### src/rtl/alu_req_arbiter.sv
// Two-requester round-robin front end for the shared 16-bit ALU: grants one request,
// drives the ALU operands, captures the active unit's result and returns it tagged.
module alu_req_arbiter #(
  parameter int OP_DATA_WIDTH = 16,
  parameter int RES_WIDTH     = 2 * OP_DATA_WIDTH
) (
  input  logic                     CLK,
  input  logic                     RST,
  input  logic                     REQ0_VALID,
  output logic                     REQ0_READY,
  input  logic [OP_DATA_WIDTH-1:0] REQ0_A,
  input  logic [OP_DATA_WIDTH-1:0] REQ0_B,
  input  logic [3:0]               REQ0_FUN,
  input  logic                     REQ1_VALID,
  output logic                     REQ1_READY,
  input  logic [OP_DATA_WIDTH-1:0] REQ1_A,
  input  logic [OP_DATA_WIDTH-1:0] REQ1_B,
  input  logic [3:0]               REQ1_FUN,
  output logic                     RSP_VALID,
  input  logic                     RSP_READY,
  output logic                     RSP_ID,
  output logic [RES_WIDTH-1:0]     RSP_DATA,
  output logic                     RSP_CARRY,
  output logic                     RSP_ERR,
  output logic [OP_DATA_WIDTH-1:0] ALU_A,
  output logic [OP_DATA_WIDTH-1:0] ALU_B,
  output logic [3:0]               ALU_FUN,
  input  logic [RES_WIDTH-1:0]     Arith_OUT,
  input  logic                     Carry_OUT,
  input  logic                     Arith_Flag,
  input  logic [OP_DATA_WIDTH-1:0] Logic_OUT,
  input  logic                     Logic_Flag,
  input  logic [2:0]               CMP_OUT,
  input  logic                     CMP_Flag,
  input  logic [OP_DATA_WIDTH-1:0] Shift_OUT,
  input  logic                     Shift_Flag,
  output logic                     BUSY,
  output logic [1:0]               DBG_STATE
);

  typedef enum logic [1:0] {
    ST_IDLE  = 2'd0,
    ST_ISSUE = 2'd1,
    ST_WAIT  = 2'd2,
    ST_RESP  = 2'd3
  } state_t;

  state_t               state;
  logic                 last_gnt;
  logic                 gnt;
  logic                 accept;
  logic [RES_WIDTH-1:0] cap_data;
  logic                 cap_carry;
  logic                 cap_err;

  // Valid/ready: a transfer happens on a rising CLK edge where VALID and READY are both
  // high; senders hold VALID and payload stable until then, and READY never depends on
  // anything but current state and the VALIDs.
  always_comb begin
    gnt = 1'b0;
    if (REQ0_VALID && REQ1_VALID) gnt = ~last_gnt;
    else if (REQ1_VALID)          gnt = 1'b1;
  end

  assign accept     = (state == ST_IDLE) && (REQ0_VALID || REQ1_VALID);
  assign REQ0_READY = (state == ST_IDLE) && REQ0_VALID && !gnt;
  assign REQ1_READY = (state == ST_IDLE) && REQ1_VALID &&  gnt;
  assign RSP_VALID  = (state == ST_RESP);
  assign BUSY       = (state != ST_IDLE);
  assign DBG_STATE  = state;

  // The ALU output is valid during WAIT; pick the unit named by the held function code.
  always_comb begin
    cap_data  = '0;
    cap_carry = 1'b0;
    cap_err   = 1'b0;
    case (ALU_FUN[3:2])
      2'b00: begin
        cap_data  = Arith_OUT;
        cap_carry = Carry_OUT;
        cap_err   = !Arith_Flag;
      end
      2'b01: begin
        cap_data = {{(RES_WIDTH-OP_DATA_WIDTH){1'b0}}, Logic_OUT};
        cap_err  = !Logic_Flag;
      end
      2'b10: begin
        cap_data = {{(RES_WIDTH-3){1'b0}}, CMP_OUT};
        cap_err  = !CMP_Flag;
      end
      default: begin
        cap_data = {{(RES_WIDTH-OP_DATA_WIDTH){1'b0}}, Shift_OUT};
        cap_err  = !Shift_Flag;
      end
    endcase
  end

  always_ff @(posedge CLK or posedge RST) begin
    if (RST) begin
      state     <= ST_IDLE;
      last_gnt  <= 1'b1;
      ALU_A     <= '0;
      ALU_B     <= '0;
      ALU_FUN   <= '0;
      RSP_ID    <= 1'b0;
      RSP_DATA  <= '0;
      RSP_CARRY <= 1'b0;
      RSP_ERR   <= 1'b0;
    end else begin
      case (state)
        ST_IDLE: begin
          if (accept) begin
            state    <= ST_ISSUE;
            last_gnt <= gnt;
            RSP_ID   <= gnt;
            ALU_A    <= gnt ? REQ1_A   : REQ0_A;
            ALU_B    <= gnt ? REQ1_B   : REQ0_B;
            ALU_FUN  <= gnt ? REQ1_FUN : REQ0_FUN;
          end
        end
        ST_ISSUE: state <= ST_WAIT;
        ST_WAIT: begin
          RSP_DATA  <= cap_data;
          RSP_CARRY <= cap_carry;
          RSP_ERR   <= cap_err;
          state     <= ST_RESP;
        end
        ST_RESP: begin
          if (RSP_READY) state <= ST_IDLE;
        end
        default: state <= ST_IDLE;
      endcase
    end
  end

endmodule
### config.mk
export PLATFORM = asap7
export DESIGN_NAME = alu_req_arbiter
export DESIGN_NICKNAME = d
export VERILOG_FILES = /design/src/rtl/alu_req_arbiter.sv
export SDC_FILE = /design/constraint.sdc
export NUM_CORES = 1
export LEC_CHECK = 0
export ABC_AREA = 1
export BUFFER_PORTS_ARGS = -buffer_cell BUFx2_ASAP7_75t_R
export CAP_MARGIN = 20
export CORE_ASPECT_RATIO = 1.75
export CORE_MARGIN = 2
export CORE_UTILIZATION = 45
export CORNER = TC
export DETAILED_ROUTE_END_ITERATION = 10
export GPL_ROUTABILITY_DRIVEN = 0
export GPL_TIMING_DRIVEN = 0
export PLACE_DENSITY = 0.77
export SYNTH_ARGS = -nofsm -noshare
export SYNTH_HDL_FRONTEND = slang
export SYNTH_SLANG_ARGS = --single-unit
### constraint.sdc
# times in ps, capacitances in fF
create_clock -name CLK -period 405 [get_ports CLK]
set_input_delay 81 -clock CLK [delete_from_list [all_inputs] [get_ports CLK]]
set_output_delay 81 -clock CLK [all_outputs]
set_load 10 [all_outputs]
* Yosys cells after proc, flatten, opt, wreduce, memory -nomap -nowiden
Index checks and enable logic that the tools add are counted.
** Operators by class
- Reduce and logical (&&, ||, !) cells :: 17
- Eq/ne operators :: 7
- Bitwise logic cells :: 1
- Muxes and demuxes :: 11
** Operators with widths (number)
- $pmux W32 S3 :: 1
- $mux W16 :: 2
- $pmux W2 S4 :: 1
- $eq A2 B2 Y1 const B :: 3
- $logic_and A1 B1 Y1 :: 6
- $logic_not A1 Y1 :: 5
- $eq A2 B1 Y1 const B :: 2
- $logic_not A2 Y1 :: 2
- $mux W2 :: 2
- $mux W4 :: 1
- $reduce_and A2 Y1 :: 2
- $mux W1 :: 3
- $pmux W1 S3 :: 1
- $ne A2 B1 Y1 const B :: 1
- $ne A2 B2 Y1 const B :: 1
- $reduce_bool A2 Y1 :: 1
- $logic_or A1 B1 Y1 :: 1
- $not A1 Y1 :: 1
** Storage, ports and cells
- Output and inout port bits :: 77
- Flip-flop bits (word level) :: 74
- Input port bits :: 149

* Depth between registers and ports, before layout
Gate-level depths: netlist of run 1.
- Depth in word-level cells :: 4
- Mapped depth :: 6
- Gate-level depth less buffers :: 5

* Worst setup path after synthesis of run 1
Ideal clock, no wire load.
- Kind :: reg2out
- From :: reg state[1], in the netlist DBG_STATE[1]
- To :: out REQ1_READY
- Stages on the path, launching flop included :: 6
- Setup slack :: 61.5 ps
- Required time :: 324.0 ps
- Path buffers :: 1
- Data arrival time :: 262.5 ps
- Cells stage by stage :: DFFASRHQNx1 NAND2x2 NOR2x2 BUFx6f NAND2x1 INVx1
** On the way
- Longest elaborated chain between the ends :: 3
** RTL lines
- from (decl) :: RTL line 48 : state_t state;
- from (signal assigned) :: RTL line 100 : state <= ST_IDLE;
- from (signal assigned) :: RTL line 113 : state <= ST_ISSUE;
- from (signal assigned) :: RTL line 121 : ST_ISSUE: state <= ST_WAIT;
- $logic_not A2 Y1 :: RTL line 67 : assign REQ1_READY = (state == ST_IDLE) && REQ1_VALID && gnt;
- $logic_and A1 B1 Y1 (2 in a row) :: RTL line 67
- to (decl) :: RTL line 15 : output logic REQ1_READY,
No other way between the ends.

* Final worst setup path of run 1
- From :: reg state[0], in the netlist DBG_STATE[0]
- To :: out REQ1_READY
Same word-level chain as after synthesis.

==> impl_metrics.env, run 1 <==
export IMPL_wl_per_cell_um=2.19
export IMPL_clkLatencyLatePin_ps=63
export IMPL_finClkSkew_ps=4.19
export IMPL_period_needed_ps=388
export IMPL_synthCells=445
export IMPL_top_usage_layer="M3"
export IMPL_final_common_cell="BUFx2"
export IMPL_powerDensity_nw_per_um2=19100
export IMPL_grtUsagem3_pct=18.3
export IMPL_ys_seq_area_share_pct=44.7
export IMPL_antenna_violating_nets_post_route=0
export IMPL_drtIter0Drc=129
export IMPL_m2_usage_pct=14.3
export IMPL_vias=5195
export IMPL_status="complete, no violations"
export IMPL_total_power_uw=1690
export IMPL_path_delay_family="flip-flops"
export IMPL_viasPerCell=5.92
export IMPL_fin_util_pct=64.8
export IMPL_die_y_um=19.6
export IMPL_fill_cells=806
export IMPL_fmaxAchievable_mhz=2580
export IMPL_arrival_ps=307
export IMPL_nets=908
export IMPL_grt_pass1_wl_um=2870
export IMPL_max_stage_delay_ps=83
export IMPL_io_buffers=225
export IMPL_dp_hpwl_um=1630
export IMPL_criticalPathCategory="flop to output port"
export IMPL_cts_buffers_inserted=9
export IMPL_syn_avg_cell_area_um2=0.141
export IMPL_cts_root_buf="BUFx4"
export IMPL_ys_ff_latch=74
export IMPL_critPathSlowestCell="DFFASRHQNx1"
export IMPL_maxSlewViolCount=0
export IMPL_grt_pass1_vias=5220
export IMPL_synth_top_area_cell="DFFASRHQNx1"
export IMPL_drc=0
export IMPL_worstPathRequired_ps=324
export IMPL_h_tree_depth=3
export IMPL_die_width_um=12.9
export IMPL_ir_worst_vdd_mv=5.00
export IMPL_netlist_area_leader_share_pct=44.7
export IMPL_first_pass_iters=4
export IMPL_finalSetupViolations=0
export IMPL_cts_sinks=74
export IMPL_worst_path_buf_inv=3
export IMPL_p_leak_uw=0.0584
export IMPL_cp_end_kind="output port"
export IMPL_netlist_top_cells_area="DFFASRHQNx1 (45%), OAI21x1 (14%), NAND2x1 (6.5%)"
export IMPL_most_common_layout_cells="BUFx2 (234), INVx1 (76), OAI21x1 (75)"
export IMPL_diodes=0
export IMPL_crit_chain="NAND2x2, NOR2x2, BUFx6f, NAND2x1, INVx1, BUFx2"
export IMPL_core_area_um2=136
export IMPL_grt_usage_pct=9.01
export IMPL_ios=226
export IMPL_dieArea_um2=254
export IMPL_cts_tree="done"
export IMPL_startpoint_type="flop"
export IMPL_initial_core_util_pct=46.1
export IMPL_drive_gt1_share_pct=40.8
export IMPL_rows=57
export IMPL_cap_violations=0
export IMPL_relSlewSlack_pct=53.2
export IMPL_critPathMaxFanout=10
export IMPL_hold_class="input pin to flop"
export IMPL_max_clock_path_buffers=2
export IMPL_synthToLayoutAreaGrowth_pct=40.7
export IMPL_grt_overflow_total=0
export IMPL_rsz0062_at_grt="no"
export IMPL_ys_types=24
export IMPL_grt_start_max_net_pins=30
export IMPL_m4_usage_pct=5.78
export IMPL_wl_um=1920
export IMPL_finalHoldViolCount=0
export IMPL_clk_pin_slew_ps=26
export IMPL_syn_area_um2=62.8
export IMPL_worstMarginPinSlew_ps=150
export IMPL_yosys_warnings=1
export IMPL_fin_crit_sh_pct=95.7
==> worst paths after layout <==
path,endpoint,slack [ps],cells after the start,startpoint
max,REQ1_READY,17,6,DBG_STATE[0]
min,RSP_DATA[13],33,3,Arith_OUT[13]
max reg2reg,RSP_DATA[5],162,5,DBG_STATE[0]
min reg2reg,RSP_ID,58,1,RSP_ID
max in group asynchronous,last_gnt,253,3,RST
min in group asynchronous,ALU_B[13],47,2,RST
==> per-layer routing <==
metal | vias to the layer above | routed length, µm
M7 | - | 0
M6 | 0 | 0
M5 | 2 | 224
M4 | 145 | 269
M3 | 387 | 911
M2 | 2695 | 515
M1 | 1966 | -
==> layout make-up <==
| class | count | area (µm²) | area share [%] |
|---|---|---|---|
| clock inverter | 5 | 0.452 | 0.511 |
| inverter | 82 | 3.72 | 4.21 |
| buffer | 25 | 2.23 | 2.52 |
| clock buffer | 11 | 1.27 | 1.44 |
| tap | 114 | 3.32 | 3.76 |
| sequential | 74 | 28.1 | 31.7 |
| tie | 74 | 3.24 | 3.66 |
| timing repair buffer | 230 | 17.3 | 19.6 |
| multi-input combinational | 263 | 28.8 | 32.6 |
==> cell usage after synthesis, drive strengths merged <==
| library cell | number |
|---|---|
| AND2 | 16 |
| AND3 | 3 |
| AO21 | 2 |
| AO22 | 17 |
| AOI21 | 29 |
| AOI22 | 14 |
| BUF | 25 |
| DFFASRHQN | 74 |
| INV | 82 |
| NAND2 | 49 |
| NAND3 | 6 |
| NOR2 | 46 |
| NOR3 | 3 |
| OA21 | 2 |
| OAI21 | 75 |
| OR2 | 1 |
| TIEHI | 1 |
==> kinds of logic (layout without fill, tap and decap cells) <==
group,Yosys count,in the layout,share of synthesized area [%]
AOI/OAI and AO/OA,139,139,26.9
and+or+nand+nor,124,124,18.9
buffers and inverters,107,353,9.45
DFF,74,74,44.7
other,1,74,0.0696
==> flip-flops by register name, indices dropped and copies added (netlist names) <==
name       flops
ALU_A         16
ALU_B         16
ALU_FUN        4
DBG_STATE      2
RSP_CARRY      1
RSP_DATA      32
RSP_ERR        1
RSP_ID         1
last_gnt       1
==> power by group <==
| group | leakage [µW] | switching (µW) | internal [µW] |
|---|---|---|---|
| Clock | 0.00209 | 82.9 | 62.7 |
| Combinational | 0.0437 | 809 | 322 |
| Sequential | 0.0126 | 42.5 | 367 |
==> worst min-delay path: stages <==
cell and delay, ps:
BUFx2 16, AOI22x1 9, NAND2x1 8
==> stage by stage <==
step / instance area [µm²] / TNS, ps / cells / setup slack [ps] / hold slack (ps)
finish: 88.4 / 0 / 878 / 17.2 / 32.9
global route: 88.4 / 0 / 878 / 6.80 / 28.4
CTS: 88.1 / 0 / 875 / 5.57 / 31.1
detailed placement: 86.4 / 0 / 859 / 56.0 / 57.5
global placement: 85.7 / -59.9 / 857 / -59.9 / 57.2
floorplan: 66.0 / 0 / 518 / 41.0 / 54.4
==> repair_timing <==
| action | 4_1_cts | 5_1_grt |
|---|---|---|
| endpoints found under the setup margin | 0 | 1 |
| setup buffers | 0 | 3 |
| gates resized for setup | 0 | 0 |
| hold buffers | 0 | 0 |
No activity file was read; power rests on OpenSTA's default activity.
==> run 2, diff against run 1 <==
--- a/config.mk
+++ b/config.mk
@@ -6,16 +6,15 @@
 export NUM_CORES = 1
 export LEC_CHECK = 0
 export ABC_AREA = 1
-export BUFFER_PORTS_ARGS = -buffer_cell BUFx2_ASAP7_75t_R
 export CAP_MARGIN = 20
 export CORE_ASPECT_RATIO = 1.75
 export CORE_MARGIN = 2
 export CORE_UTILIZATION = 45
 export CORNER = TC
 export DETAILED_ROUTE_END_ITERATION = 10
+export DONT_BUFFER_PORTS = 1
 export GPL_ROUTABILITY_DRIVEN = 0
 export GPL_TIMING_DRIVEN = 0
-export PLACE_DENSITY = 0.77
 export SYNTH_ARGS = -nofsm -noshare
 export SYNTH_HDL_FRONTEND = slang
 export SYNTH_SLANG_ARGS = --single-unit
==> constraint.sdc (replaced) <==
# times in ps, capacitances in fF
create_clock -name CLK -period 320 [get_ports CLK]
set_input_delay 64 -clock CLK [delete_from_list [all_inputs] [get_ports CLK]]
set_output_delay 64 -clock CLK [all_outputs]
set_load 10 [all_outputs]
==> run 2 against run 1 <==
  * Worst setup slack worse by 16 ps
  * Clock power is 25% higher
  * Flip-flop and latch count stayed put
  * Critical path depth is 3 lower
  * Combinational power is 17% higher
  * Sequential share of layout area is 3.0 points higher
  * Die area stayed put
  * Clock skew is 0.61 ps lower
  * Final cell count is 12% lower
  * Cell area is 8.6% lower
  * Register-to-register slack worse by 140 ps
  * Critical endpoint is now REQ0_READY
==> impl_metrics.env, run 2 (synthesized netlist as in run 1, its figures left out) <==
export IMPL_ios=226
export IMPL_most_common_layout_cells="BUFx2 (125), INVx1 (75), OAI21x1 (75)"
export IMPL_grt_start_max_net_pins=29
export IMPL_final_common_cell="BUFx2"
export IMPL_grt_pass1_vias=4581
export IMPL_dp_cells=635
export IMPL_grt_usage_pct=8.34
export IMPL_stdcell_count=770
export IMPL_core_area_um2=136
export IMPL_largest_register_ffs=32
export IMPL_cp_end_kind="output port"
export IMPL_vias=4728
export IMPL_regMostFlops="RSP_DATA"
export IMPL_relSlewSlack_pct=63.5
export IMPL_worstPathRequired_ps=256
export IMPL_ir_worst_vdd_mv=6.54
export IMPL_diodes=0
export IMPL_top_regs="RSP_DATA (32), ALU_A (16), ALU_B (16)"
export IMPL_max_stage_delay_ps=73
export IMPL_max_clock_path_buffers=2
export IMPL_path_delay_family="simple AND/OR/NAND/NOR gates"
export IMPL_critPathMaxFanout=3
export IMPL_worst_path_buf_inv=1
export IMPL_rows=57
export IMPL_initial_core_util_pct=46.1
export IMPL_synthToLayoutAreaGrowth_pct=28.6
export IMPL_nets=800
export IMPL_worstMarginPinSlew_ps=117
export IMPL_place_ws_ps=-10.6
export IMPL_dieArea_um2=254
export IMPL_viasPerCell=6.14
export IMPL_grt_overflow_total=0
export IMPL_drc=0
export IMPL_cts_sinks=74
export IMPL_grt_pass1_wl_um=2630
export IMPL_critPathSlowestCell="DFFASRHQNx1"
export IMPL_die_y_um=19.6
export IMPL_hold_class="input pin to flop"
export IMPL_finClkSkew_ps=3.59
export IMPL_cts_tree="done"
export IMPL_layout_setup_ws_ps=0.973
export IMPL_crit_chain="NAND2x2, INVx1, AND3x4"
export IMPL_arrival_ps=255
export IMPL_finalHoldViolCount=0
export IMPL_first_pass_iters=4
export IMPL_cts_buffers_inserted=9
export IMPL_wl_per_cell_um=2.32
export IMPL_status="complete, no violations"
export IMPL_clkLatencyLatePin_ps=63
export IMPL_die_width_um=12.9
export IMPL_maxSlewViolCount=0
export IMPL_drive_gt1_share_pct=31.6
export IMPL_fin_crit_sh_pct=99.7
export IMPL_wl_um=1790
export IMPL_drtIter0Drc=62
export IMPL_criticalPathCategory="flop to output port"
export IMPL_rsz0062_at_grt="yes"
export IMPL_p_leak_uw=0.0510
export IMPL_fmaxAchievable_mhz=3130
export IMPL_dp_hpwl_um=1450
export IMPL_cts_root_buf="BUFx4"
export IMPL_io_buffers=0
export IMPL_startpoint_type="flop"
export IMPL_period_needed_ps=319
export IMPL_cap_violations=0
export IMPL_clk_pin_slew_ps=24
export IMPL_powerDensity_nw_per_um2=25000
export IMPL_h_tree_depth=3
export IMPL_finalSetupViolations=0
export IMPL_antenna_violating_nets_post_route=0
## run 2: cell count changes in the layout (fill, tap and decap cells not counted)
cell,delta
BUFx2,-109
BUFx10,+1
AND3x1,-1
NAND2x2,+1
BUFx6f,-1
AND3x4,+1
INVx1,-1
NAND2x1,-1
BUFx3,+1
INVx5,+1
## run 2: layer usage
metal	vias up	part of all wire, %	global-route usage [%]	routed length, µm
M1	1750	-	-	-
M2	2465	30	14.7	531
M3	383	46	15.5	814
M4	130	14	5.59	251
M5	0	11	5.73	189
M6	0	0	0	0
M7	-	0	0	0
## run 2: worst register-to-register path, stage delays in order, from the launching register on
cell         delay (ps)
DFFASRHQNx1          73
NAND2x2              46
NOR2x2               31
BUFx3                29
INVx3                18
BUFx3                40
NAND2x1              19
OAI21x1              10
BUFx2                19
## run 2: worst paths after layout
path	end	start	slack (ps)	cells after the start
setup reg to reg	ALU_A[11]	DBG_STATE[0]	17	8
min in group asynchronous	RSP_DATA[21]	RST	17	3
hold / removal	ALU_FUN[3]	REQ1_FUN[3]	3	2
max in group asynchronous	ALU_A[14]	RST	246	4
setup / recovery	REQ0_READY	DBG_STATE[0]	1	3
hold reg to reg	RSP_ID	RSP_ID	56	1
## run 2: final cells by class
class	count	area [µm²]
Buffer	23	2.00
Clock buffer	11	1.27
Clock inverter	5	0.452
Fill cell	740	55.5
Inverter	82	3.78
Multi-Input combinational cell	263	29.0
Sequential cell	74	28.1
Tap cell	114	3.32
Tie cell	74	3.24
Timing Repair Buffer	124	9.74
## run 2: timing repair
action | in CTS | in global routing
resized for setup | 5 | 1
pin swaps | 3 | 2
hold buffers | 80 | 36
setup endpoints to repair | 2 | 2
hold endpoints to repair | 64 | 34
setup buffers | 5 | 0
## run 2: per-stage QoR
step	TNS (ps)	instance area, µm²	hold slack (ps)	utilization (%)	power [µW]
floorplan	0	66.0	54.4	-	1670
global placement	-8.45	69.4	57.5	50.9	1760
detailed placement	-10.6	70.2	54.2	51.5	1770
CTS	-10.6	78.3	0.154	57.5	2030
global route	-19.4	80.8	0.175	59.3	2090
finish	0	80.8	2.72	59.3	2020
## run 2: power breakdown
part	total [µW]	internal [µW]	switching, µW
clock	183	79.6	103
sequential	516	465	51.2
combinational	1320	326	997
==> run 3, diff against run 2 <==
--- a/config.mk
+++ b/config.mk
@@ -6,15 +6,15 @@
 export NUM_CORES = 1
 export LEC_CHECK = 0
 export ABC_AREA = 1
-export CAP_MARGIN = 20
+export BUFFER_PORTS_ARGS = -buffer_cell BUFx2_ASAP7_75t_R
 export CORE_ASPECT_RATIO = 1.75
 export CORE_MARGIN = 2
-export CORE_UTILIZATION = 45
+export CORE_UTILIZATION = 44
 export CORNER = TC
 export DETAILED_ROUTE_END_ITERATION = 10
-export DONT_BUFFER_PORTS = 1
 export GPL_ROUTABILITY_DRIVEN = 0
 export GPL_TIMING_DRIVEN = 0
+export PLACE_DENSITY = 0.78
 export SYNTH_ARGS = -nofsm -noshare
 export SYNTH_HDL_FRONTEND = slang
 export SYNTH_SLANG_ARGS = --single-unit
==> run 3 against run 2 <==
  * Critical path type unchanged
  * Cell area up 10%
  * Power up 5.3%
  * Via count up 9.3%
  * Register-to-register slack better by 29 ps
  * Highest routed layer unchanged
  * Largest power group unchanged
  * Die area up 1.7%
  * Global-route usage up 0.61 points
  * Largest cell class unchanged
  * Maximum frequency up 3.4%
  * Sequential power about the same
  * Worst setup slack better by 10 ps
  * Critical endpoint unchanged
==> impl_metrics.env, run 3 (synthesized netlist as in run 1, its figures left out) <==
export IMPL_powerDensity_nw_per_um2=23900
export IMPL_grt_overflow_total=0
export IMPL_grt_start_max_net_pins=33
export IMPL_regMostFlops="RSP_DATA"
export IMPL_clkLatencyLatePin_ps=63
export IMPL_dr_wl_m4_um=277
export IMPL_cts_buffers_inserted=9
export IMPL_reg2reg_slack_ps=46
export IMPL_h_tree_depth=3
export IMPL_hold_class="input pin to flop"
export IMPL_crit_chain="NAND2x2, BUFx3, INVx1, AND3x1, BUFx3"
export IMPL_cap_violations=0
export IMPL_first_pass_iters=4
export IMPL_wl_m2_um=522
export IMPL_fin_crit_sh_pct=96.4
export IMPL_ios=226
export IMPL_grt_pass1_wl_um=2880
export IMPL_criticalPathCategory="flop to output port"
export IMPL_critPathSlowestCell="DFFASRHQNx1"
export IMPL_final_common_cell="BUFx2"
export IMPL_ff2ff_path_depth=6
export IMPL_cts_tree="done"
export IMPL_ir_worst_vdd_mv=6.85
export IMPL_vias=5170
export IMPL_top_regs="RSP_DATA (32), ALU_A (16), ALU_B (16)"
export IMPL_grt_usage_pct=8.95
export IMPL_core_area_um2=138
export IMPL_max_stage_delay_ps=71
export IMPL_clk_pin_slew_ps=27
export IMPL_rows=57
export IMPL_finalHoldViolCount=0
export IMPL_largest_register_ffs=32
export IMPL_viasPerCell=5.84
export IMPL_grtUsagem3_pct=17.5
export IMPL_initial_core_util_pct=45.5
export IMPL_m3WireLength_um=878
export IMPL_p_leak_uw=0.0597
export IMPL_io_buffers=225
export IMPL_dp_hpwl_um=1620
export IMPL_status="complete, no violations"
export IMPL_worstPathRequired_ps=256
export IMPL_drc=0
export IMPL_critPathMaxFanout=2
export IMPL_dieArea_um2=258
export IMPL_diodes=0
export IMPL_startpoint_type="flop"
export IMPL_cp_common_cell="BUFx3"
export IMPL_die_y_um=19.8
export IMPL_finalSetupViolations=0
export IMPL_period_needed_ps=309
export IMPL_m2_usage_pct=14.7
export IMPL_m4_usage_pct=6.20
export IMPL_grt_pass1_vias=5351
export IMPL_drive_gt1_share_pct=41.6
export IMPL_cts_root_buf="BUFx4"
export IMPL_drtIter0Drc=79
export IMPL_synthToLayoutAreaGrowth_pct=41.8
export IMPL_worstMarginPinSlew_ps=107
export IMPL_maxSlewViolCount=0
export IMPL_wl_um=1900
export IMPL_postCtsHoldBufs=0
export IMPL_total_power_uw=2130
export IMPL_die_width_um=13.0
export IMPL_finClkSkew_ps=4.73
export IMPL_nets=916
export IMPL_fill_cells=757
export IMPL_fmaxAchievable_mhz=3240
export IMPL_fin_util_pct=64.6
export IMPL_antenna_violating_nets_post_route=0
export IMPL_cts_sinks=74
export IMPL_most_common_layout_cells="BUFx2 (233), INVx1 (75), OAI21x1 (75)"
export IMPL_max_clock_path_buffers=2
export IMPL_arrival_ps=245
export IMPL_rsz0062_at_grt="no"
export IMPL_whs_path_depth=3
export IMPL_cp_end_kind="output port"
export IMPL_relSlewSlack_pct=66.6
export IMPL_top_usage_layer="M3"
export IMPL_wl_per_cell_um=2.15
==> run 3: through the flow <==
stage	hold WS, ps	cells	cell area [µm²]	setup WS, ps	TNS [ps]
2_1_floorplan	54.4	518	66.0	6.87	0
3_5_place_dp	59.0	859	86.4	5.26	0
3_3_place_gp	57.3	857	85.8	5.94	0
6_report	16.9	885	89.1	11.4	0
5_1_grt	12.7	885	89.1	1.03	0
4_1_cts	15.3	878	88.5	-2.30	-2.30
==> run 3: power by group <==
part / switching (µW) / leakage [µW] / internal [µW]
logic: 1030 / 0.0453 / 415
registers: 51.6 / 0.0126 / 465
clock network: 97.7 / 0.00181 / 72.4
total: 1180 / 0.0597 / 952
==> run 3: cell type report <==
class,count,area (µm²),share of cell area [%]
buffer,23,2.06,2.31
clock buffer,11,1.20,1.34
clock inverter,4,0.321,0.360
inverter,82,3.78,4.24
multi-input combinational,263,28.8,32.4
sequential,74,28.1,31.5
tap,114,3.32,3.73
tie,74,3.24,3.63
timing repair buffer,240,18.3,20.5
==> run 3: layer usage <==
layer  part of all wire, %  vias to the layer above
M1                       -                     1981
M2                      27                     2672
M3                      46                      374
M4                      15                      143
M5                      12                        0
M6                       0                        0
M7                       0                        -
==> run 3: timing repair <==
action	in CTS	in global routing
setup buffers	5	8
gates cloned	0	0
endpoints found under the setup margin	2	1
gates resized for setup	10	0
pin swaps	3	3
==> run 3: critical path: cells and delay by family, from the launching register on <==
kind | cells | cell delay, ps
buffers and inverters | 3 | 65
DFF | 1 | 71
and+or+nand+nor | 2 | 43
==> run 3: final timing paths <==
kind / start / end
min in group asynchronous: RST / ALU_B[2]
min: REQ1_B[13] / ALU_B[13]
max in group asynchronous: RST / last_gnt
max reg2reg: last_gnt / ALU_B[7]
max: DBG_STATE[1] / REQ0_READY
min reg2reg: RSP_ID / RSP_ID
